This run uses the ASAP7 PDK with modified .lib files. The gates' delay, capacitance and power values were changed, so the results differ from those of the original ASAP7. The other PDK files (.lef, .gds, wire RC) are unchanged.

--- src/rtl/match_result_arbiter.sv ---
// match_result_arbiter: round-robin collection of matcher-lane hits into an 8-entry result buffer,
// each entry tagged with the byte position inside the current word.
module match_result_arbiter #(
    parameter int LANES   = 8,
    parameter int DEPTH   = 8,
    parameter int POS_MAX = 31
) (
    input  logic             sclk,
    input  logic             rst_n,
    input  logic             en,
    input  logic [7:0]       result_mask,
    input  logic             s_axis_tvalid,
    input  logic             s_axis_tuser,
    input  logic [LANES-1:0] hit,
    output logic [63:0]      result_ids,
    output logic [3:0]       result_count,
    output logic             overflow,
    output logic             busy
);
    logic [4:0]  pos_q, pos_d;
    logic [7:0]  pend_q, pend_d;
    logic [4:0]  pend_pos_q [8];
    logic [4:0]  pend_pos_d [8];
    logic [2:0]  rr_q, rr_d;
    logic [3:0]  cnt_q, cnt_d;
    logic [63:0] ids_q, ids_d;
    logic        ovf_q, ovf_d;
    logic [7:0]  hit_x, cap;
    logic [3:0]  idx;
    logic [2:0]  g;
    logic        gnt_v;

    always_comb begin
        hit_x = '0;
        hit_x[LANES-1:0] = hit;
        cap = hit_x & result_mask;
        pos_d = !s_axis_tvalid ? pos_q : s_axis_tuser ? 5'd0 :
                (pos_q == 5'(POS_MAX)) ? pos_q : pos_q + 5'd1;
        // first pending lane at or after rr, wrapping mod LANES
        gnt_v = 1'b0;
        g = 3'd0;
        idx = '0;
        for (int k = 0; k < LANES; k++) begin
            idx = 4'(rr_q) + 4'(k);
            if (idx >= 4'(LANES)) idx = idx - 4'(LANES);
            if (!gnt_v && pend_q[idx[2:0]]) begin
                gnt_v = 1'b1;
                g = idx[2:0];
            end
        end
        rr_d = gnt_v ? ((g == 3'(LANES-1)) ? 3'd0 : g + 3'd1) : rr_q;
        ids_d = ids_q;
        cnt_d = cnt_q;
        ovf_d = ovf_q;
        if (gnt_v) begin
            if (cnt_q < 4'(DEPTH)) begin
                ids_d[{cnt_q[2:0], 3'b000} +: 8] = {g, pend_pos_q[g]};
                cnt_d = cnt_q + 4'd1;
            end else begin
                ovf_d = 1'b1;
            end
        end
        // a hit on a lane whose pending bit is being granted this cycle re-arms it
        for (int i = 0; i < 8; i++) begin
            pend_d[i] = cap[i] | (pend_q[i] & ~(gnt_v && g == 3'(i)));
            pend_pos_d[i] = (cap[i] && (!pend_q[i] || (gnt_v && g == 3'(i)))) ? pos_q : pend_pos_q[i];
            if (cap[i] && pend_q[i] && !(gnt_v && g == 3'(i))) ovf_d = 1'b1;
        end
    end

    always_ff @(posedge sclk) begin
        if (!rst_n || !en) begin
            pos_q  <= '0;
            pend_q <= '0;
            rr_q   <= '0;
            cnt_q  <= '0;
            ids_q  <= '1;
            ovf_q  <= 1'b0;
            for (int i = 0; i < 8; i++) pend_pos_q[i] <= '0;
        end else begin
            pos_q  <= pos_d;
            pend_q <= pend_d;
            rr_q   <= rr_d;
            cnt_q  <= cnt_d;
            ids_q  <= ids_d;
            ovf_q  <= ovf_d;
            for (int i = 0; i < 8; i++) pend_pos_q[i] <= pend_pos_d[i];
        end
    end

    assign result_ids   = ids_q;
    assign result_count = cnt_q;
    assign overflow     = ovf_q;
    assign busy         = |pend_q;
endmodule
--- config.mk ---
export PLATFORM = asap7
export DESIGN_NAME = match_result_arbiter
export DESIGN_NICKNAME = d
export VERILOG_FILES = /design/src/rtl/match_result_arbiter.sv
export SDC_FILE = /design/constraint.sdc
export NUM_CORES = 1
export LEC_CHECK = 0
export BUFFER_PORTS_ARGS = -buffer_cell BUFx2_ASAP7_75t_R
export CAP_MARGIN = 20
export CORE_MARGIN = 1
export CORE_UTILIZATION = 50
export CORNER = TC
export DETAILED_ROUTE_END_ITERATION = 8
export GPL_ROUTABILITY_DRIVEN = 0
export GPL_TIMING_DRIVEN = 0
export PLACE_DENSITY = 0.68
export SYNTH_ARGS = -nofsm -noshare
export SYNTH_HDL_FRONTEND = slang
export SYNTH_SLANG_ARGS = --single-unit
export TC_NLDM_LIB_FILES = /design/modified/asap7sc7p5t_AO_RVT_TT_nldm_211120.lib /design/modified/asap7sc7p5t_INVBUF_RVT_TT_nldm_220122.lib /design/modified/asap7sc7p5t_OA_RVT_TT_nldm_211120.lib /design/modified/asap7sc7p5t_SIMPLE_RVT_TT_nldm_211120.lib /design/modified/asap7sc7p5t_SEQ_RVT_TT_nldm_220123.lib
--- constraint.sdc ---
# times in ps, capacitances in fF
create_clock -name sclk -period 990 [get_ports sclk]
set_input_delay 148.5 -clock sclk [delete_from_list [all_inputs] [get_ports sclk]]
set_output_delay 148.5 -clock sclk [all_outputs]
set_load 10 [all_outputs]
--- asap7_excerpts/config.mk ---
# From asap7/config.mk (excerpt)
# A value set with ?= is a default, which the design's own settings replace.
export DONT_USE_CELLS          = *x1p*_ASAP7* *xp*_ASAP7*
export DONT_USE_CELLS          += SDF* ICG*
export IO_PLACER_H             ?= M4
export IO_PLACER_V             ?= M5
export MIN_ROUTING_LAYER       ?= M2
export MIN_CLK_ROUTING_LAYER   ?= M4
export MAX_ROUTING_LAYER       ?= M7
--- asap7_excerpts/tech.lef ---
# From asap7/lef/asap7_tech_1x_201209.lef (excerpt)
LAYER M2
  TYPE ROUTING ;
  DIRECTION HORIZONTAL ;
  WIDTH 0.018 ;
  PITCH 0.045 0.036 ;
END M2
LAYER M3
  TYPE ROUTING ;
  DIRECTION VERTICAL ;
  PITCH 0.036 ;
  WIDTH 0.018 ;
END M3
LAYER M4
  TYPE ROUTING ;
  DIRECTION HORIZONTAL ;
  PITCH 0.048 ;
  WIDTH 0.024 ;
END M4
LAYER M5
  TYPE ROUTING ;
  DIRECTION VERTICAL ;
  PITCH 0.048 ;
  WIDTH 0.024 ;
END M5
LAYER M6
  TYPE ROUTING ;
  DIRECTION HORIZONTAL ;
  PITCH 0.064 ;
  WIDTH 0.032 ;
END M6
LAYER M7
  TYPE ROUTING ;
  DIRECTION VERTICAL ;
  PITCH 0.064 ;
  WIDTH 0.032 ;
  TYPE ROUTING ;
  DIRECTION VERTICAL ;
END M7
# From asap7/lef/asap7sc7p5t_28_R_1x_220121a.lef (excerpt)
SITE asap7sc7p5t
  CLASS CORE ;
  SIZE 0.054 BY 0.270 ;
END asap7sc7p5t
--- asap7_excerpts/setRC.tcl ---
# From asap7/setRC.tcl (excerpt)
# Resistance in kohm and capacitance in fF, per um of wire. Final timing uses extracted values instead.
set_layer_rc -layer M2 -resistance 4.62311E-02 -capacitance 1.84542E-01
set_layer_rc -layer M3 -resistance 3.63251E-02 -capacitance 1.53955E-01
set_layer_rc -layer M4 -resistance 2.03083E-02 -capacitance 1.89434E-01
set_layer_rc -layer M5 -resistance 1.93005E-02 -capacitance 1.71593E-01
set_layer_rc -layer M6 -resistance 1.18619E-02 -capacitance 1.76146E-01
set_layer_rc -layer M7 -resistance 1.25311E-02 -capacitance 1.47030E-01
set_wire_rc -signal -resistance 3.23151E-02 -capacitance 1.73323E-01
set_wire_rc -clock -resistance 5.13971E-02 -capacitance 1.44549E-01
--- asap7_excerpts/modified/cells.lib ---
/* modified .lib (not the original values) */
/* An excerpt, not the whole library; the values are the modified ones that the flow read. It holds,
   for a selection of cell families, the type with the most total area after synthesis (run 1). Some
   cells of the worst setup path after layout (run 1) are included. Delay tables are given for some
   arcs of that path, cut to the rows and columns near its slews and loads. Where several tables fit
   an arc's edges, the slowest sets its delay; tables that set no delay on this path are left out.
   Further tables are examples, with their first few index points only. Units and nominal
   conditions, the same in each file, are given once. Other cells, attributes and tables are
   omitted. */
/* /design/modified/asap7sc7p5t_AO_RVT_TT_nldm_211120.lib (modified) */
library (asap7sc7p5t_AO_RVT_TT_nldm_211120) {
  delay_model : table_lookup;
  capacitive_load_unit (1,ff);
  leakage_power_unit : "1pW";
  time_unit : "1ps";
  voltage_unit : "1V";
  input_threshold_pct_fall : 50;
  input_threshold_pct_rise : 50;
  nom_voltage : 0.7;
  output_threshold_pct_fall : 50;
  output_threshold_pct_rise : 50;
  slew_lower_threshold_pct_fall : 10;
  slew_lower_threshold_pct_rise : 10;
  slew_upper_threshold_pct_fall : 90;
  slew_upper_threshold_pct_rise : 90;
  lu_table_template (delay_template_7x7_x1) {
    variable_1 : input_net_transition;
    variable_2 : total_output_net_capacitance;
  }
  power_lut_template (power_template_7x7_x1) {
    variable_1 : input_transition_time;
    variable_2 : total_output_net_capacitance;
  }
  cell (AO21x1_ASAP7_75t_R) {
    area : 0.08748;
    leakage_power () {
      value : 92.2131;
    }
    pin (Y) {
      direction : output;
      function : "(A1 * A2) + (B)";
      timing () {
        related_pin : "B";
        timing_sense : positive_unate;
        timing_type : combinational;
        when : "(!A1 * A2)";
        cell_fall (delay_template_7x7_x1) {
          index_1 ("10, 20, 40");
          index_2 ("1.44, 2.88");
          values ( \
            "33.3962, 40.3966", \
            "36.7726, 43.7847", \
            "42.6599, 49.7859" \
          );
        }
      }
      internal_power () {
        related_pin : "B";
        when : "(!A1 * !A2)";
        rise_power (power_template_7x7_x1) {
          index_1 ("5, 10");
          index_2 ("0.72, 1.44");
          values ( \
            "0.0889434, 0.0925109", \
            "0.0852826, 0.0886486" \
          );
        }
      }
    }
    pin (A1) {
      direction : input;
      capacitance : 0.505983;
      rise_capacitance : 0.505983;
      fall_capacitance : 0.498206;
    }
    pin (A2) {
      direction : input;
      capacitance : 0.518718;
      rise_capacitance : 0.518718;
      fall_capacitance : 0.518345;
    }
    pin (B) {
      direction : input;
      capacitance : 0.519371;
      rise_capacitance : 0.513704;
      fall_capacitance : 0.519371;
    }
  }
}
/* /design/modified/asap7sc7p5t_INVBUF_RVT_TT_nldm_220122.lib (modified) */
library (asap7sc7p5t_INVBUF_RVT_TT_nldm_211120) {
  lu_table_template (delay_template_7x7_x1) {
    variable_1 : input_net_transition;
    variable_2 : total_output_net_capacitance;
  }
  cell (BUFx2_ASAP7_75t_R) {
    area : 0.0729;
    leakage_power () {
      value : 62.756;
    }
    pin (Y) {
      direction : output;
      function : "A";
      timing () {
        related_pin : "A";
        timing_sense : positive_unate;
        timing_type : combinational;
        cell_fall (delay_template_7x7_x1) {
          index_1 ("20, 40");
          index_2 ("5.76, 11.52, 23.04");
          values ( \
            "41.9403, 54.753, 79.4599", \
            "50.7045, 63.4347, 88.0316" \
          );
        }
      }
    }
    pin (A) {
      direction : input;
      capacitance : 0.598392;
      rise_capacitance : 0.598392;
      fall_capacitance : 0.598338;
    }
  }
  cell (INVx1_ASAP7_75t_R) {
    area : 0.04374;
    leakage_power () {
      value : 34.2764;
    }
    pin (Y) {
      direction : output;
      function : "!A";
    }
    pin (A) {
      direction : input;
      capacitance : 0.644725;
      rise_capacitance : 0.644725;
      fall_capacitance : 0.644433;
    }
  }
  cell (INVx3_ASAP7_75t_R) {
    area : 0.0729;
    pin (Y) {
      direction : output;
      function : "!A";
      timing () {
        related_pin : "A";
        timing_sense : negative_unate;
        timing_type : combinational;
        cell_fall (delay_template_7x7_x1) {
          index_1 ("20, 40");
          index_2 ("5.76, 11.52");
          values ( \
            "17.9644, 25.729", \
            "23.9881, 33.7901" \
          );
        }
      }
    }
    pin (A) {
      direction : input;
      capacitance : 1.83753;
      rise_capacitance : 1.83637;
      fall_capacitance : 1.83753;
    }
  }
}
/* /design/modified/asap7sc7p5t_OA_RVT_TT_nldm_211120.lib (modified) */
library (asap7sc7p5t_OA_RVT_TT_nldm_211120) {
  lu_table_template (delay_template_7x7_x1) {
    variable_1 : input_net_transition;
    variable_2 : total_output_net_capacitance;
  }
  power_lut_template (power_template_7x7_x1) {
    variable_1 : input_transition_time;
    variable_2 : total_output_net_capacitance;
  }
  cell (OA211x2_ASAP7_75t_R) {
    area : 0.11664;
    leakage_power () {
      value : 91.8987;
    }
    pin (Y) {
      direction : output;
      function : "(A1 * B * C) + (A2 * B * C)";
      timing () {
        related_pin : "C";
        timing_sense : positive_unate;
        timing_type : combinational;
        when : "(A1 * A2 * B)";
        cell_fall (delay_template_7x7_x1) {
          index_1 ("20, 40");
          index_2 ("5.76, 11.52");
          values ( \
            "64.1577, 77.3116", \
            "73.5558, 86.7268" \
          );
        }
      }
      internal_power () {
        related_pin : "C";
        when : "(!A1 * A2 * B)";
        rise_power (power_template_7x7_x1) {
          index_1 ("5, 10");
          index_2 ("1.44, 2.88, 5.76");
          values ( \
            "0.125891, 0.130026, 0.13531", \
            "0.124573, 0.128801, 0.134447" \
          );
        }
      }
    }
    pin (A1) {
      direction : input;
      capacitance : 0.600353;
      rise_capacitance : 0.594241;
      fall_capacitance : 0.600353;
    }
    pin (A2) {
      direction : input;
      capacitance : 0.635797;
      rise_capacitance : 0.635481;
      fall_capacitance : 0.635797;
    }
    pin (B) {
      direction : input;
      capacitance : 0.484389;
      rise_capacitance : 0.484389;
      fall_capacitance : 0.476685;
    }
    pin (C) {
      direction : input;
      capacitance : 0.497478;
      rise_capacitance : 0.497478;
      fall_capacitance : 0.486903;
    }
  }
}
/* /design/modified/asap7sc7p5t_SIMPLE_RVT_TT_nldm_211120.lib (modified) */
library (asap7sc7p5t_SIMPLE_RVT_TT_nldm_211120) {
  lu_table_template (delay_template_7x7_x1) {
    variable_1 : input_net_transition;
    variable_2 : total_output_net_capacitance;
  }
  cell (AND2x2_ASAP7_75t_R) {
    area : 0.08748;
    leakage_power () {
      value : 74.893;
    }
    pin (Y) {
      direction : output;
      function : "(A * B)";
      timing () {
        related_pin : "A";
        timing_sense : positive_unate;
        timing_type : combinational;
        cell_rise (delay_template_7x7_x1) {
          index_1 ("10, 20, 40");
          index_2 ("2.88, 5.76, 11.52");
          values ( \
            "24.2075, 30.4549, 42.0724", \
            "26.5091, 32.7406, 44.3676", \
            "30.3632, 36.6882, 48.3509" \
          );
        }
      }
    }
    pin (A) {
      direction : input;
      capacitance : 0.478493;
      rise_capacitance : 0.478493;
      fall_capacitance : 0.465402;
    }
    pin (B) {
      direction : input;
      capacitance : 0.521059;
      rise_capacitance : 0.520765;
      fall_capacitance : 0.521059;
    }
  }
  cell (NAND2x1_ASAP7_75t_R) {
    area : 0.08748;
    leakage_power () {
      value : 71.1637;
    }
    pin (Y) {
      direction : output;
      function : "(!A) + (!B)";
      timing () {
        related_pin : "A";
        timing_sense : negative_unate;
        timing_type : combinational;
        cell_rise (delay_template_7x7_x1) {
          index_1 ("5, 10");
          index_2 ("0.72, 1.44, 2.88");
          values ( \
            "12.9714, 16.6766, 23.9035", \
            "15.1156, 18.9425, 26.1453" \
          );
        }
      }
    }
    pin (A) {
      direction : input;
      capacitance : 0.930772;
      rise_capacitance : 0.930772;
      fall_capacitance : 0.896733;
    }
    pin (B) {
      direction : input;
      capacitance : 0.930911;
      rise_capacitance : 0.929512;
      fall_capacitance : 0.930911;
    }
  }
  cell (NOR2x1_ASAP7_75t_R) {
    area : 0.08748;
    leakage_power () {
      value : 59.9058;
    }
    pin (Y) {
      direction : output;
      function : "(!A * !B)";
    }
    pin (A) {
      direction : input;
      capacitance : 1.15156;
      rise_capacitance : 1.1083;
      fall_capacitance : 1.15156;
    }
    pin (B) {
      direction : input;
      capacitance : 1.16976;
      rise_capacitance : 1.16976;
      fall_capacitance : 1.16692;
    }
  }
  cell (NOR3x1_ASAP7_75t_R) {
    area : 0.16038;
    pin (Y) {
      direction : output;
      function : "(!A * !B * !C)";
      timing () {
        related_pin : "C";
        timing_sense : negative_unate;
        timing_type : combinational;
        cell_rise (delay_template_7x7_x1) {
          index_1 ("10, 20, 40");
          index_2 ("1.44, 2.88, 5.76, 11.52");
          values ( \
            "12.955, 17.4839, 26.4618, 44.3835", \
            "14.8585, 19.406, 28.4105, 46.3348", \
            "17.5773, 22.5545, 31.7596, 49.6657" \
          );
        }
      }
    }
    pin (A) {
      direction : input;
      capacitance : 1.51322;
      rise_capacitance : 1.51322;
      fall_capacitance : 1.50967;
    }
    pin (B) {
      direction : input;
      capacitance : 1.46994;
      rise_capacitance : 1.41102;
      fall_capacitance : 1.46994;
    }
    pin (C) {
      direction : input;
      capacitance : 1.42048;
      rise_capacitance : 1.35533;
      fall_capacitance : 1.42048;
    }
  }
  cell (OR3x1_ASAP7_75t_R) {
    area : 0.08748;
    leakage_power () {
      value : 51.369;
    }
    pin (Y) {
      direction : output;
      function : "(A) + (B) + (C)";
    }
    pin (A) {
      direction : input;
      capacitance : 0.65066;
      rise_capacitance : 0.65066;
      fall_capacitance : 0.648353;
    }
    pin (B) {
      direction : input;
      capacitance : 0.608368;
      rise_capacitance : 0.595917;
      fall_capacitance : 0.608368;
    }
    pin (C) {
      direction : input;
      capacitance : 0.608683;
      rise_capacitance : 0.59507;
      fall_capacitance : 0.608683;
    }
  }
  cell (OR4x1_ASAP7_75t_R) {
    area : 0.10206;
    pin (Y) {
      direction : output;
      function : "(A) + (B) + (C) + (D)";
      timing () {
        related_pin : "D";
        timing_sense : positive_unate;
        timing_type : combinational;
        cell_fall (delay_template_7x7_x1) {
          index_1 ("20, 40, 80");
          index_2 ("0.72, 1.44, 2.88");
          values ( \
            "34.8031, 38.3927, 44.1983", \
            "37.8059, 41.385, 47.1611", \
            "42.1152, 45.8062, 51.8114" \
          );
        }
      }
    }
    pin (A) {
      direction : input;
      capacitance : 0.655793;
      rise_capacitance : 0.655793;
      fall_capacitance : 0.651748;
    }
    pin (B) {
      direction : input;
      capacitance : 0.60704;
      rise_capacitance : 0.595181;
      fall_capacitance : 0.60704;
    }
    pin (C) {
      direction : input;
      capacitance : 0.602555;
      rise_capacitance : 0.590732;
      fall_capacitance : 0.602555;
    }
    pin (D) {
      direction : input;
      capacitance : 0.623955;
      rise_capacitance : 0.610271;
      fall_capacitance : 0.623955;
    }
  }
  cell (XNOR2x2_ASAP7_75t_R) {
    area : 0.16038;
    leakage_power () {
      value : 212.883;
    }
    pin (Y) {
      direction : output;
      function : "(A * B) + (!A * !B)";
      timing () {
        related_pin : "A";
        timing_sense : positive_unate;
        timing_type : combinational;
        when : "B";
        cell_rise (delay_template_7x7_x1) {
          index_1 ("5, 10, 20");
          index_2 ("1.44, 2.88, 5.76");
          values ( \
            "19.4394, 22.72, 28.354", \
            "20.4643, 23.7446, 29.3796", \
            "22.46, 25.7294, 31.3435" \
          );
        }
      }
    }
    pin (A) {
      direction : input;
      capacitance : 1.29363;
      rise_capacitance : 1.28796;
      fall_capacitance : 1.29363;
    }
    pin (B) {
      direction : input;
      capacitance : 1.25066;
      rise_capacitance : 1.25066;
      fall_capacitance : 1.11157;
    }
  }
}
/* /design/modified/asap7sc7p5t_SEQ_RVT_TT_nldm_220123.lib (modified) */
library (asap7sc7p5t_SEQ_RVT_TT_nldm_220123) {
  lu_table_template (delay_template_7x7) {
    variable_1 : input_net_transition;
    variable_2 : total_output_net_capacitance;
  }
  power_lut_template (passive_power_template_7x1) {
    variable_1 : input_transition_time;
  }
  cell (DFFHQNx1_ASAP7_75t_R) {
    area : 0.2916;
    leakage_power () {
      value : 112.571;
    }
    pin (QN) {
      direction : output;
      function : "IQN";
      timing () {
        related_pin : "CLK";
        timing_sense : non_unate;
        timing_type : rising_edge;
        cell_rise (delay_template_7x7) {
          index_1 ("20, 40");
          index_2 ("2.88, 5.76, 11.52, 23.04");
          values ( \
            "60.8054, 73.3139, 95.5303, 138.443", \
            "65.8896, 78.394, 100.623, 143.521" \
          );
        }
      }
    }
    pin (CLK) {
      direction : input;
      capacitance : 0.427262;
      rise_capacitance : 0.42702;
      fall_capacitance : 0.427262;
      internal_power () {
        when : "(!D * !QN)";
        fall_power (passive_power_template_7x1) {
          index_1 ("5, 10, 20");
          values ( \
            "0.464808, 0.462028, 0.45725" \
          );
        }
      }
    }
    pin (D) {
      direction : input;
      capacitance : 0.50294;
      rise_capacitance : 0.50294;
      fall_capacitance : 0.500135;
    }
    ff (IQN,IQNN) {
      clocked_on : "CLK";
      next_state : "!D";
    }
  }
}
(results with the modified .lib)
# --- After elaboration in Yosys (flattened, before gate mapping) ---
# Memories as Yosys holds them, arrays and structs flattened.
# Index checks and enable logic that the tools add are counted.
op_classes:
  n_addsub: 19
  order_cmp: 17
  eq_ne: 18
  shift: 2
  mux: 73
  bitwise_logic: 33
  reduce_logical: 87
op_table:
  columns: ["op", "n"]
  rows:
  - ["5-bit 2-to-1 mux", 18]
  - ["64-bit bitwise mux", 1]
  - ["8-bit by 8-bit variable shift with 64-bit output, first input constant", 1]
  - ["8-bit by 8-bit indexed part select with 64-bit output", 1]
  - ["3-bit 2-to-1 mux", 17]
  - ["1-bit logical AND", 39]
  - ["3-bit by 4-bit < comparator with 1-bit output, second input constant", 8]
  - ["1-bit 2-to-1 mux", 29]
  - ["4-bit greater-or-equal comparator, second input constant", 7]
  - ["1-bit logical NOT", 25]
  - ["1-bit binary-select mux with 3-bit select", 8]
  - ["3-bit by 1-bit subtractor with 3-bit output, second input constant", 8]
  - ["2-bit AND reduction", 11]
  - ["3-bit by 3-bit adder with 4-bit output, second input constant", 4]
  - ["1-bit bitwise OR", 16]
  - ["3-bit == test, second input constant", 4]
  - ["1-bit logical OR", 9]
  - ["9-bit by 1-bit inequality test with 1-bit output, second input constant", 1]
  - ["9-bit nonzero test", 1]
  - ["3-bit by 2-bit adder with 4-bit output, second input constant", 2]
  - ["1-bit AND", 8]
  - ["8-bit AND", 1]
  - ["1-bit inequality test, second input constant", 8]
  - ["6-bit negator with 8-bit output", 1]
  - ["13 further kinds", 21]
word_totals:
  register_bits: 85
  ram_bits: 40
  input_bits: 21
  out_inout_bits: 70
  n_memories: 1
mem_list:
  columns: ["memory", "depth", "word_bits", "read_ports", "rd_clocked_by_memory_dff", "wr", "line", "text"]
  rows:
  - ["pend_pos_q", 8, 5, 1, 0, 8, "22", "logic [4:0] pend_pos_q [8];"]

# --- Longest topological paths before layout ---
# Gate-level depths: netlist (run 1).
depth:
  ltp_word: 38
  ltp_mapped: 15

# --- Worst setup path after synthesis (run 1) ---
# No wires, ideal clock.
synth_timing:
  path_type: "reg-to-reg"
  start: "register rr_q[1]"
  end: "register ids_q[59], in the netlist result_ids[59]"
  setup_time_ps: 19.3
  arrival_ps: 546.8
  path_slack_ps: 423.9
  path_stages_with_launch: 16
  path_buffers: 3
  synth_period_minus_slack_ps: 566.1
  cell_sequence: "DFFHQNx1 BUFx6f BUFx12f AND2x2 XNOR2x2 OR3x1 AO22x1 NOR3x1 AND2x2 INVx3 AND3x1 NAND2x2 OR2x2 BUFx2 AO21x1 AO31x2"
synth_between:
  elab_chain_cells: 29
synth_lines:
  columns: ["element", "line", "text"]
  rows:
  - ["start: declaration", "24", "logic [2:0] rr_q, rr_d;"]
  - ["start signal: assignment", "83", "rr_q <= rr_d;"]
  - ["parallel branches: the longest is 29 deep, another holds 3-bit by 1-bit adder with 4-bit output", null, null]
  - ["end signal: assignment", "85", "ids_q <= ids_d;"]
  - ["end: declaration", "26", "logic [63:0] ids_q, ids_d;"]
# Parallel ways; which one is timed is not known. The select of a mux whose other input is x is not followed.
# A chain may end at the register's enable or synchronous reset.

# --- Use of the excerpt's cells after synthesis (run 1) ---
synth_cells_by_type:
  columns: ["lib_cell", "n", "total_area_um2"]
  rows:
  - ["DFFHQNx1", 125, 36.450]
  - ["AO21x1", 124, 10.848]
  - ["OA211x2", 51, 5.949]
  - ["INVx1", 120, 5.249]
  - ["NAND2x1", 54, 4.724]
  - ["OR3x1", 51, 4.461]
  - ["AND2x2", 31, 2.712]
  - ["BUFx2", 31, 2.260]
  - ["XNOR2x2", 9, 1.443]
  - ["NOR2x1", 13, 1.137]
  - ["OR4x1", 8, 0.816]
  - ["NOR3x1", 4, 0.642]
  - ["INVx3", 1, 0.073]
  - ["types not in the excerpt (30)", 197, 27.498]
  - ["all cells", 819, 104.262]

# --- Worst setup path after layout (run 1), arc by arc ---
# Loads are pin plus wire capacitance. Wire resistance can move a delay away from a plain table lookup.
layout_path_start:
  path_type: "reg-to-output"
  launch_clk_at_ps: 118.7
layout_arcs:
  columns: ["lib_cell", "pins", "edges", "wire_delay_in_ps", "input_transition_ps", "load_cap_fF", "arc_delay_ps"]
  rows:
  - ["DFFHQNx1", "CLK->QN", "rise->rise", 0.0, 21.1, 6.24, 74.9]
  - ["INVx2", "A->Y", "rise->fall", 1.3, 62.9, 3.32, 26.0]
  - ["BUFx3", "A->Y", "fall->fall", 0.3, 30.6, 7.93, 43.5]
  - ["OA211x2", "C->Y", "fall->fall", 2.1, 32.2, 5.83, 69.5]
  - ["OR4x1", "D->Y", "fall->fall", 1.3, 38.1, 0.85, 38.2]
  - ["AO21x1", "B->Y", "fall->fall", 0.1, 13.2, 1.51, 34.8]
  - ["NOR3x1", "C->Y", "fall->rise", 0.1, 20.2, 3.78, 22.1]
  - ["AND2x2", "A->Y", "rise->rise", 0.5, 34.2, 5.89, 35.3]
  - ["INVx3", "A->Y", "rise->fall", 1.3, 32.0, 6.61, 22.6]
  - ["BUFx2", "A->Y", "fall->fall", 0.5, 27.5, 10.10, 54.3]
layout_capture:
  arrival_ps: 548.3
  t_required_ps: 841.5
  path_slack_ps: 293.2

(results with the modified .lib)
==> results of run 1 <==
## cell type report
cell class,instances,share of cell area
Inverter,122,0.0450
Buffer,50,0.0370
Clock buffer,22,0.0383
Tap cell,106,0.0259
Sequential cell,125,0.305
Timing Repair Buffer,90,0.0549
Clock inverter,10,0.00830
Multi-Input combinational cell,522,0.486
## cells in the final DEF (no fill, tap or decap), types with 5 or more instances in the layout
cell type | Yosys | final
AND2x2 | 31 | 31
NAND2x1 | 54 | 54
DFFHQNx1 | 125 | 125
OR2x2 | 8 | 8
AND4x1 | 8 | 8
XNOR2x2 | 9 | 9
OA31x2 | 6 | 6
OAI21x1 | 13 | 13
BUFx2 | 31 | 122
BUFx3 | 12 | 12
NOR2x1 | 13 | 13
BUFx10 | 0 | 16
BUFx6f | 5 | 5
AO211x2 | 13 | 13
AO21x1 | 124 | 124
NAND2x2 | 6 | 6
INVx1 | 120 | 120
AND3x1 | 27 | 27
OR3x1 | 51 | 51
OA211x2 | 51 | 51
AO31x2 | 19 | 19
OA21x2 | 25 | 25
OR4x1 | 8 | 8
AOI211x1 | 20 | 20
AOI21x1 | 10 | 10
## state kept, by name, summed over array words and instances, names as in the netlist
register and cells:
result_ids 64, pend_q 8, pos_q 5, pend_pos_q 40, overflow 1, rr_q 3
result_count 4
## metrics by stage
stage	instances	hold WS [ps]	area [um2]
global placement	1015	61.2	114
detailed placement	1015	61.6	114
floorplan	819	57.9	104
finish	1047	61.7	119
CTS	1047	61.9	119
global route	1047	59.3	119
## cell families (layout without fill, tap and decap cells)
family,Yosys count,in the layout,share of synthesized area
AND/OR/NAND/NOR,220,220,0.196
flip-flops,125,125,0.350
AO/OA/AOI/OAI,292,292,0.345
XOR/XNOR,10,10,0.0154
buffers and inverters,172,294,0.0940
## cells in the mapped netlist (5+ instances only)
library cell / number / area, um2
OA31x2: 6 / 1.31
AOI211x1: 20 / 3.50
AND3x1: 27 / 2.36
AND2x2: 31 / 2.71
OR4x1: 8 / 0.816
OR3x1: 51 / 4.46
OA211x2: 51 / 5.95
AO21x1: 124 / 10.8
INVx1: 120 / 5.25
XNOR2x2: 9 / 1.44
DFFHQNx1: 125 / 36.5
AO31x2: 19 / 4.43
AO211x2: 13 / 3.03
NOR2x1: 13 / 1.14
OR2x2: 8 / 0.700
BUFx2: 31 / 2.26
BUFx6f: 5 / 0.729
AOI21x1: 10 / 1.17
NAND2x1: 54 / 4.72
AND4x1: 8 / 0.816
OAI21x1: 13 / 1.52
BUFx3: 12 / 1.05
NAND2x2: 6 / 0.875
OA21x2: 25 / 2.55
## routing by layer
metal | track usage | share of wire
M2 | 0.256 | 0.40
M3 | 0.216 | 0.48
M4 | 0.0297 | 0.10
M5 | 0.0221 | 0.019
M6 | 0 | 0
M7 | 0 | 0
## power by group
group | switching (uW) | total (uW) | internal, uW | leakage, uW
Clock | 64.9 | 128 | 63.1 | 0.00374
Sequential | 6.68 | 142 | 135 | 0.0133
Combinational | 381 | 594 | 213 | 0.0478
## worst register-to-register path, stage delays in order, from the launching register on
cell	delay, ps
DFFHQNx1	75
INVx2	27
BUFx3	44
OA211x2	72
OR3x1	41
NAND2x1	32
AND5x1	48
AOI221x1	36
NAND2x1	48
BUFx3	55
AND3x1	34
AO211x2	32
BUFx3	41
AO31x2	39
## how the worst min path moves through the flow
stage / from / cells past startpoint / endpoint / slack (ps)
detailed placement: pend_pos_q[4][4]$_SDFFCE_PN0P_ / 1 / pend_pos_q[4][4]$_SDFFCE_PN0P_ / 62
global placement: pend_pos_q[4][4]$_SDFFCE_PN0P_ / 1 / pend_pos_q[4][4]$_SDFFCE_PN0P_ / 61
floorplan: pend_pos_q[6][4]$_DFFE_PP_ / 1 / pend_pos_q[6][4]$_DFFE_PP_ / 58
global route: result_mask[5] / 3 / pend_q[5]$_SDFF_PP0_ / 59
CTS: result_mask[5] / 3 / pend_q[5]$_SDFF_PP0_ / 62
finish: pend_pos_q[4][4]$_SDFFCE_PN0P_ / 1 / pend_pos_q[4][4]$_SDFFCE_PN0P_ / 62
==> metrics.log, run 1 <==
INFO  metric post_synth_instance_area = 104 um2
INFO  metric clkSinkCount = 125
INFO  metric detailroute.wirelength.m4 = 244 um
INFO  metric port-buffer-count = 90
INFO  metric die_height = 16.4 um
INFO  metric crit_chain = INVx2 > BUFx3 > OA211x2 > OR4x1 > AO21x1 > NOR3x1 > AND2x2 > INVx3 > BUFx2
INFO  metric critical-path-slowest-cell = DFFHQNx1
INFO  metric via_per_inst = between 7 and 8
INFO  metric skew = about 8 ps
INFO  metric area_of_the_multi_input_gates = 58.0 um2
INFO  metric initial_utilization = 0.507
INFO  metric syn_nets = 840
INFO  metric antenna_left = 0
INFO  metric number_of_buffers_inserted_by_post_cts_setup_repair = 0
INFO  metric dr_total_vias = 7,764
INFO  metric crit_buf_inv = 4
INFO  metric die_area = 270 um2
INFO  metric timing_hold_violations_final = 0
INFO  metric floorplan.io_pins = 91
INFO  metric crit_family = buffers and inverters
INFO  metric antenna_cells_inserted = 0
INFO  metric synthFlopType = DFFHQNx1
INFO  metric first_global_vias = 6,860
INFO  metric tns = 0 ps
INFO  metric irDropWorstVdd = about 2.8 mV
INFO  metric core = 206 um2
INFO  metric min-delay-path-class = flip-flop to flip-flop
INFO  metric syn_inst = 819
INFO  metric route.final.wire_length = around 2400 um
INFO  metric r2r_start = rr_q[0]$_SDFFE_PP0P_
INFO  metric hold_buf_count_cts = 0
INFO  metric netlist-cell-type-count = 43
INFO  metric drt_pass1_iterations = 4
INFO  metric place.detailed.hpwl = 1800 um
INFO  metric remaining_drc_errors = 0
INFO  metric dpl_worst_slack = 369 ps
INFO  metric outcome = completed
INFO  metric syn_area_per_cell = between 0.1 and 0.15 um2
INFO  metric leakage = 0.0648 uW
INFO  metric grt_pass1_wl = 3610 um
INFO  metric critical_path.startpoint = rr_q[0]$_SDFFE_PP0P_
INFO  metric slew_violations = 0
INFO  metric die_x = 16.4 um
INFO  metric cts.htree.levels = 4
INFO  metric track_usage = 0.108
INFO  metric arrival = 548 ps
INFO  metric maxClockFrequency = 1.44 GHz
INFO  metric ys_ff_latch = 125
INFO  metric drv.max_cap_violation_count = 0
INFO  metric total_length_of_routed_m3_wires = between 1000 and 1500 um
INFO  metric power.density_cell_area = a little over 7000 mW/mm2
INFO  metric globalRouteOverflowTotal = 0
INFO  metric cts_bufs_inserted = 17
INFO  metric yosys_warnings = 1
INFO  metric r2r_setup_slack = 354 ps
INFO  metric post_route_cells_drive_above_1_share = 0.375
INFO  metric endpoint_of_the_most_critical_setup_path = busy
INFO  metric ctsLongestPathBuffers = 2
INFO  metric reg2reg_depth = 13
INFO  metric worst-path-stages = 9
INFO  metric wl_m2 = ~940 um
INFO  metric tritoncts_clock_tree = built
INFO  metric timing.critical_path.required = 842 ps
INFO  metric path_clk_slew = 21 ps
INFO  metric flow.area_growth_from_synthesis = 14.6%
INFO  metric finalWorstPathRequiredPeriod = 697 ps
INFO  metric grt_max_degree = 17
INFO  metric drt_iter0_markers = 170
INFO  metric cp-start-kind = flip-flop
INFO  metric fin_ws = 293 ps
INFO  metric route.detailed.wl_per_inst = 2.27 um
INFO  metric crit_path_max_fanout = 10
INFO  metric critical-path-max-stage-delay = ~75 ps
INFO  metric report.power.total = 864 uW
INFO  metric timing.final.crit_share = 0.704
INFO  metric clk_latency = 119 ps
INFO  metric regToRegEndpoint = result_ids[51]$_SDFFE_PP1P_
INFO  metric setup_viol = 0
INFO  metric layout.nets = 949
INFO  metric setup_crit_end_kind = primary output
INFO  metric slew_headroom = 0.627
INFO  metric cts.root.buffer_cell = BUFx4
INFO  metric yosysSeqAreaShare = 0.350
INFO  metric rows = between 50 and 60
INFO  metric grt_setup_unrepaired = no
INFO  metric final.fill_count = 1,127
INFO  metric synth-async-reset-ratio = 0
INFO  metric final-seq-area = 36.5 um2
INFO  metric cts_repair_resize_count = 0
INFO  metric crit_type = flip-flop to primary output
INFO  metric worst_pin_slew = between 100 and 150 ps
INFO  metric final_core_utilization = 0.581
Note: power is estimated with default switching activity, not from simulation.
==> inputs of run 2 (changes only) <==
--- a/config.mk
+++ b/config.mk
@@ -5,6 +5,7 @@
 export SDC_FILE = /design/constraint.sdc
 export NUM_CORES = 1
 export LEC_CHECK = 0
+export ABC_AREA = 1
 export BUFFER_PORTS_ARGS = -buffer_cell BUFx2_ASAP7_75t_R
 export CAP_MARGIN = 20
 export CORE_MARGIN = 1
@@ -13,7 +14,7 @@
 export DETAILED_ROUTE_END_ITERATION = 8
 export GPL_ROUTABILITY_DRIVEN = 0
 export GPL_TIMING_DRIVEN = 0
-export PLACE_DENSITY = 0.68
+export PLACE_DENSITY = 0.71
 export SYNTH_ARGS = -nofsm -noshare
 export SYNTH_HDL_FRONTEND = slang
 export SYNTH_SLANG_ARGS = --single-unit
==> constraint.sdc (replaced) <==
# times in ps, capacitances in fF
create_clock -name sclk -period 590 [get_ports sclk]
set_input_delay 88.5 -clock sclk [delete_from_list [all_inputs] [get_ports sclk]]
set_output_delay 88.5 -clock sclk [all_outputs]
set_load 10 [all_outputs]
(results with the modified .lib)
==> run 2 against run 1 <==
Hold slack got worse by 55 ps. Synthesized cell count rose by 8.9%. Combinational power increased by 44%. Total power increased by 52%. Global-route usage shrank 1.3 points. Synthesized area is 5.6% higher. Count of clock-buffer cells in the layout unchanged. Final cell count is 8.1% higher. Utilization increased by 0.93 points. Critical path depth up 6. Critical endpoint unchanged.
==> metrics.log, run 2 <==
INFO  metric track_usage = 0.0944
INFO  metric grt_max_degree = 17
INFO  metric setup_crit_end_kind = primary output
INFO  metric die_height = 16.8 um
INFO  metric antenna_cells_inserted = 0
INFO  metric yosys_warnings = 1
INFO  metric core = around 220 um2
INFO  metric post_synth_main_area_contributors = DFFHQNx1, NOR2x1, NOR3x1
INFO  metric crit_chain = BUFx6f > BUFx6f > AND2x2 > NOR2x2 > NOR2x1 > NOR2x1 > NOR2x1 > NOR2x2 > INVx3 > NAND2x2 > NOR3x1 > NAND2x2 > NOR2x2 > INVx4 > BUFx12f
INFO  metric yosysTopAreaCellShare = 0.331
INFO  metric crit_family = simple AND/OR/NAND/NOR gates
INFO  metric netlist-cell-type-count = 36
INFO  metric timing.critical_path.required = 501 ps
INFO  metric crit_buf_inv = 5
INFO  metric setup_viol = 0
INFO  metric syn_inst = 892
INFO  metric largest_reg_flops = 64
INFO  metric detailroute.wirelength.m4 = 151 um
INFO  metric dr_total_vias = ~7,500
INFO  metric grt_pass1_wl = 3390 um
INFO  metric outcome = completed
INFO  metric cts.htree.levels = 4
INFO  metric drv.max_cap_violation_count = 0
INFO  metric drt_iter0_markers = between 90 and 100
INFO  metric route.final.wire_length = 2200 um
INFO  metric power.density_cell_area = between 10,000 and 15,000 mW/mm2
INFO  metric remaining_drc_errors = 0
INFO  metric dp.cells = 1,090
INFO  metric first_global_vias = between 6,000 and 7,000
INFO  metric die_x = 16.8 um
INFO  metric via_per_inst = 6.61
INFO  metric post_route_cells_drive_above_1_share = 0.369
INFO  metric yosys.area.top_type = DFFHQNx1
INFO  metric drt_pass1_iterations = 4
INFO  metric yosysSeqAreaShare = 0.331
INFO  metric hold-worst-slack = 6.59 ps
INFO  metric die_area = ~280 um2
INFO  metric antenna_left = 0
INFO  metric clkSinkCount = about 130
INFO  metric slew_violations = 0
INFO  metric arrival = 485 ps
INFO  metric total_length_of_routed_m3_wires = 1050 um
INFO  metric timing_hold_violations_final = 0
INFO  metric r2r_setup_slack = ~21 ps
INFO  metric wl_m2 = 926 um
INFO  metric syn_nets = 913
INFO  metric clk_latency = 120 ps
INFO  metric floorplan.io_pins = 91
INFO  metric rows = 54
INFO  metric layoutNonFillerInstCount = 1,132
INFO  metric cts_bufs_inserted = 17
INFO  metric timing.final.crit_share = 0.973
INFO  metric ys_ff_latch = 125
INFO  metric post_synth_instance_area = 110 um2
INFO  metric cts.root.buffer_cell = BUFx4
INFO  metric initial_utilization = 0.510
INFO  metric path_clk_slew = about 21 ps
INFO  metric leakage = roughly 0.07 uW
INFO  metric tritoncts_clock_tree = built
INFO  metric flow.area_growth_from_synthesis = 15.7%
INFO  metric cp-start-kind = flip-flop
INFO  metric critical-path-max-stage-delay = 52 ps
INFO  metric grt_setup_unrepaired = yes
INFO  metric syn_area_per_cell = 0.123 um2
INFO  metric layout.cells.most_common = NOR2x1
INFO  metric route.detailed.wl_per_inst = 1.94 um
INFO  metric place.detailed.hpwl = between 1500 and 2000 um
INFO  metric slew_headroom = 0.645
INFO  metric report.power.total = 1310 uW
INFO  metric ctsLongestPathBuffers = 2
INFO  metric port-buffer-count = 90
INFO  metric crit_path_max_fanout = 6
INFO  metric irDropWorstVdd = 6.55 mV
INFO  metric hold_buf_count_cts = 0
INFO  metric worst_pin_slew = 114 ps
INFO  metric synth-async-reset-ratio = 0
INFO  metric finalWorstPathRequiredPeriod = 574 ps
INFO  metric critical-path-slowest-cell = DFFHQNx1
INFO  metric ys_top_cells_by_count = NOR2x1, INVx1, DFFHQNx1
INFO  metric layout.nets = 1,034
INFO  metric crit_type = flip-flop to primary output
INFO  metric maxClockFrequency = 1.74 GHz
INFO  metric most_frequently_used_cell_type_in_the_post_synthesis_netlist = NOR2x1
INFO  metric final_core_utilization = 0.591
INFO  metric globalRouteOverflowTotal = 0
INFO  metric tns = 0 ps
INFO  metric synthFlopType = DFFHQNx1
INFO  metric min-delay-path-class = input port to flip-flop
INFO  metric skew = just over 9 ps
INFO  metric layout_common_cells = NOR2x1, INVx1, DFFHQNx1, BUFx2, NOR3x1
-- run 2: cells by family after synthesis --
kind of cell,share of synthesized area
XOR/XNOR,0.00874
AND/OR/NAND/NOR,0.424
buffers and inverters,0.0892
AO/OA/AOI/OAI,0.147
flip-flops,0.331
-- run 2: worst reg2reg max path: cells and delay by family (launching register included) --
family	cells	stage delay (ps)
AND/OR/NAND/NOR	14	295
XOR/XNOR	1	37
buffers and inverters	5	180
flip-flops	1	53
-- run 2: path summary, 6_finish.rpt --
path,start,cells past startpoint,to
worst min register to register,result_ids[63]$_SDFFE_PP1P_,1,result_ids[63]$_SDFFE_PP1P_
worst max-delay path,rr_q[0]$_SDFFE_PP0P_,15,busy
worst max register to register,rr_q[0]$_SDFFE_PP0P_,20,result_ids[35]$_SDFFE_PP1P_
worst min-delay path,rst_n,2,pend_q[5]$_SDFF_PP0_
-- run 2: cell type report --
class,count,area (um2)
timing repair buffer,102,7.98
inverter,145,6.77
sequential,125,36.5
tap,108,3.15
clock inverter,8,0.685
clock buffer,22,4.83
multi-input combinational,596,64.2
fill,1186,88.3
buffer,26,3.38
-- run 2: power by group --
group / total, uW / switching (uW) / internal, uW
Combinational: 858 / 616 / 242
Sequential: 230 / 8.43 / 222
Clock: 221 / 109 / 111
-- run 2: repair_timing --
| item | CTS | global route |
|---|---|---|
| gates resized for setup | 7 | 15 |
| setup endpoints to repair | 1 | 76 |
| gates cloned | 0 | 2 |
| endpoints found under the hold margin | 0 | 0 |
| pin swaps | 3 | 4 |
| setup buffers | 3 | 8 |
-- run 2: metrics by stage --
step | setup slack (ps) | instance area (um2)
2_1_floorplan | 60.1 | 110
5_1_grt | -2.21 | 127
6_report | 16.0 | 127
4_1_cts | 0.0512 | 126
3_5_place_dp | 11.5 | 120
3_3_place_gp | 12.2 | 120
-- run 2: metal layers --
layer  track usage  share of wire
M7               0              0
M5          0.0260          0.030
M2           0.227           0.42
M3           0.187           0.48
M4          0.0202          0.069
M6               0              0
==> inputs of run 3 (changes only) <==
--- a/config.mk
+++ b/config.mk
@@ -11,6 +11,7 @@
 export CORE_MARGIN = 1
 export CORE_UTILIZATION = 50
 export CORNER = TC
+export CTS_BUF_LIST = BUFx8_ASAP7_75t_R
 export DETAILED_ROUTE_END_ITERATION = 8
 export GPL_ROUTABILITY_DRIVEN = 0
 export GPL_TIMING_DRIVEN = 0
(results with the modified .lib)
==> run 3 against run 2 <==
Via count fell by 1.1%. Sequential share of layout area grew 0.58 points. Critical path depth shrank 1. Utilization decreased by 1.2 points. Combinational power fell by 4.4%. Non-clock buffer count shrank 5. Critical path type unchanged. Die area stayed put. Count of clock-buffer cells in the layout fell by 4. Critical endpoint unchanged. Total power is 6.4% lower. Global-route usage barely moved.
==> metrics.log, run 3 (synthesis gave the netlist of run 2 again) <==
INFO  metric outcome = completed
INFO  metric dr_total_vias = 7,400
INFO  metric ctsLongestPathBuffers = 2
INFO  metric antenna_left = 0
INFO  metric min-delay-path-class = input port to flip-flop
INFO  metric finish.instance_area = 125 um2
INFO  metric via_per_inst = 6.57
INFO  metric core = between 200 and 250 um2
INFO  metric regToRegEndpoint = result_ids[31]$_SDFFE_PP1P_
INFO  metric seqPwrFrac = 0.188
INFO  metric leakage = 0.0680 uW
INFO  metric flow.area_growth_from_synthesis = 13.4%
INFO  metric r2r_setup_slack = 19 ps
INFO  metric net_switching_share_of_the_total_power = 0.581
INFO  metric skew = around 6 ps
INFO  metric place.detailed.hpwl = 1630 um
INFO  metric power.density_cell_area = between 9000 and 10,000 mW/mm2
INFO  metric port-buffer-count = 90
INFO  metric worst_pin_slew = 112 ps
INFO  metric layout.nets = 1,028
INFO  metric dp.cells = roughly 1,100
INFO  metric globalRouteOverflowTotal = 0
INFO  metric path_clk_slew = 21 ps
INFO  metric cts.root.buffer_cell = BUFx8
INFO  metric p_comb_frac = 0.669
INFO  metric crit_type = flip-flop to primary output
INFO  metric grt_max_degree = 17
INFO  metric route.final.wire_length = 2170 um
INFO  metric die_area = between 200 and 300 um2
INFO  metric crit_chain = BUFx6f > BUFx12f > NOR2x1 > NOR3x1 > NOR3x1 > NOR2x2 > INVx4 > NOR3x1 > NAND2x2 > NOR3x1 > NAND2x2 > NOR2x2 > INVx3 > BUFx6f
INFO  metric r2r_start = rr_q[0]$_SDFFE_PP0P_
INFO  metric clkSinkCount = around 130
INFO  metric maxClockFrequency = 1.74 GHz
INFO  metric grt_setup_unrepaired = yes
INFO  metric timing_hold_violations_final = 0
INFO  metric timing.critical_path.required = approximately 500 ps
INFO  metric die_height = 16.8 um
INFO  metric power_report.internal_total = a little over 500 uW
INFO  metric arrival = around 490 ps
INFO  metric crit_path_max_fanout = 10
INFO  metric clock_power_share = 0.143
INFO  metric cts_bufs_inserted = 17
INFO  metric reg2reg_depth = 19
INFO  metric hold-worst-slack = 39.0 ps
INFO  metric largest_reg_flops = between 60 and 70
INFO  metric cts.htree.levels = 4
INFO  metric antenna_cells_inserted = 0
INFO  metric slew_headroom = 0.651
INFO  metric crit_buf_inv = 5
INFO  metric cp-start-kind = flip-flop
INFO  metric slew_violations = 0
INFO  metric rows = 54
INFO  metric critical-path-max-stage-delay = 52 ps
INFO  metric drt_iter0_markers = 120
INFO  metric die_x = roughly 17 um
INFO  metric first_global_vias = a little under 7,000
INFO  metric layout.cells.most_common = NOR2x1
INFO  metric layoutNonFillerInstCount = between 1,000 and 1,500
INFO  metric worst-path-stages = 14
INFO  metric timing.final.crit_share = 0.973
INFO  metric floorplan.io_pins = just over 90
INFO  metric clk_latency = 88 ps
INFO  metric setup_crit_end_kind = primary output
INFO  metric grt_pass1_wl = 3370 um
INFO  metric track_usage = 0.0944
INFO  metric irDropWorstVdd = approximately 5.5 mV
INFO  metric critical-path-slowest-cell = DFFHQNx1
INFO  metric critical_path.startpoint = rr_q[0]$_SDFFE_PP0P_
INFO  metric post_route_cells_drive_above_1_share = 0.364
INFO  metric sw_power = roughly 710 uW
INFO  metric drt_pass1_iterations = 3
INFO  metric initial_utilization = 0.510
INFO  metric route.detailed.wl_per_inst = 1.93 um
INFO  metric report.power.total = 1220 uW
INFO  metric layout_common_cells = NOR2x1, INVx1, DFFHQNx1, BUFx2, NOR3x1
INFO  metric endpoint_of_the_most_critical_setup_path = busy
INFO  metric finalWorstPathRequiredPeriod = about 570 ps
INFO  metric remaining_drc_errors = 0
INFO  metric setup_viol = 0
INFO  metric drv.max_cap_violation_count = 0
INFO  metric tns = 0 ps
INFO  metric hold_buf_count_cts = 0
INFO  metric worst_path_most_repeated_cell = NOR3x1
INFO  metric tritoncts_clock_tree = built
INFO  metric crit_family = simple AND/OR/NAND/NOR gates
INFO  metric placedInstanceArea = approximately 120 um2
[run 3: routing by layer]
| layer | track usage | wire length, um | vias up |
|---|---|---|---|
| M7 | 0 | 0 | - |
| M6 | 0 | 0 | 0 |
| M5 | 0.0261 | 62 | 0 |
| M4 | 0.0227 | 134 | 72 |
| M3 | 0.186 | 1040 | 308 |
| M2 | 0.225 | 930 | 3984 |
| M1 | - | - | 3036 |
[run 3: area by class of cell]
type | count | area [um2]
clock inverter | 12 | 1.04
tap | 108 | 3.15
buffer | 27 | 3.13
fill | 1203 | 90.9
inverter | 145 | 6.72
timing repair buffer | 96 | 7.28
clock buffer | 18 | 3.15
sequential | 125 | 36.5
multi-input combinational | 595 | 63.9
[run 3: worst min path at each step]
stage,endpoint,slack (ps),depth (start not counted),start
after floorplan,result_ids[31]$_SDFFE_PP1P_,51,1,result_ids[31]$_SDFFE_PP1P_
after global placement,result_ids[31]$_SDFFE_PP1P_,55,1,result_ids[31]$_SDFFE_PP1P_
after detailed placement,result_ids[31]$_SDFFE_PP1P_,55,1,result_ids[31]$_SDFFE_PP1P_
after CTS,pend_q[5]$_SDFF_PP0_,36,2,rst_n
after global routing,pend_q[5]$_SDFF_PP0_,36,2,rst_n
final,pend_q[5]$_SDFF_PP0_,39,2,rst_n
[run 3: timing repair]
action	CTS	global route
pin swaps	0	3
setup endpoints to repair	1	5
gates resized for setup	5	2
setup buffers	1	5
[run 3: power by group through the flow]
| stage | registers (uW) | clock network [uW] | logic [uW] |
|---|---|---|---|
| CTS | 230 | 176 | 804 |
| global route | 231 | 185 | 852 |
| floorplan | 238 | 0 | 695 |
| global placement | 239 | 0 | 797 |
| detailed placement | 239 | 0 | 797 |
| finish | 230 | 175 | 820 |
[run 3: through the flow]
stage / utilization / setup slack (ps)
6_report: 0.579 / 15.8
5_1_grt: 0.579 / -1.22
4_1_cts: 0.576 / 4.48
3_5_place_dp: 0.555 / 11.5
3_3_place_gp: 0.555 / 12.2
2_1_floorplan: - / 60.1
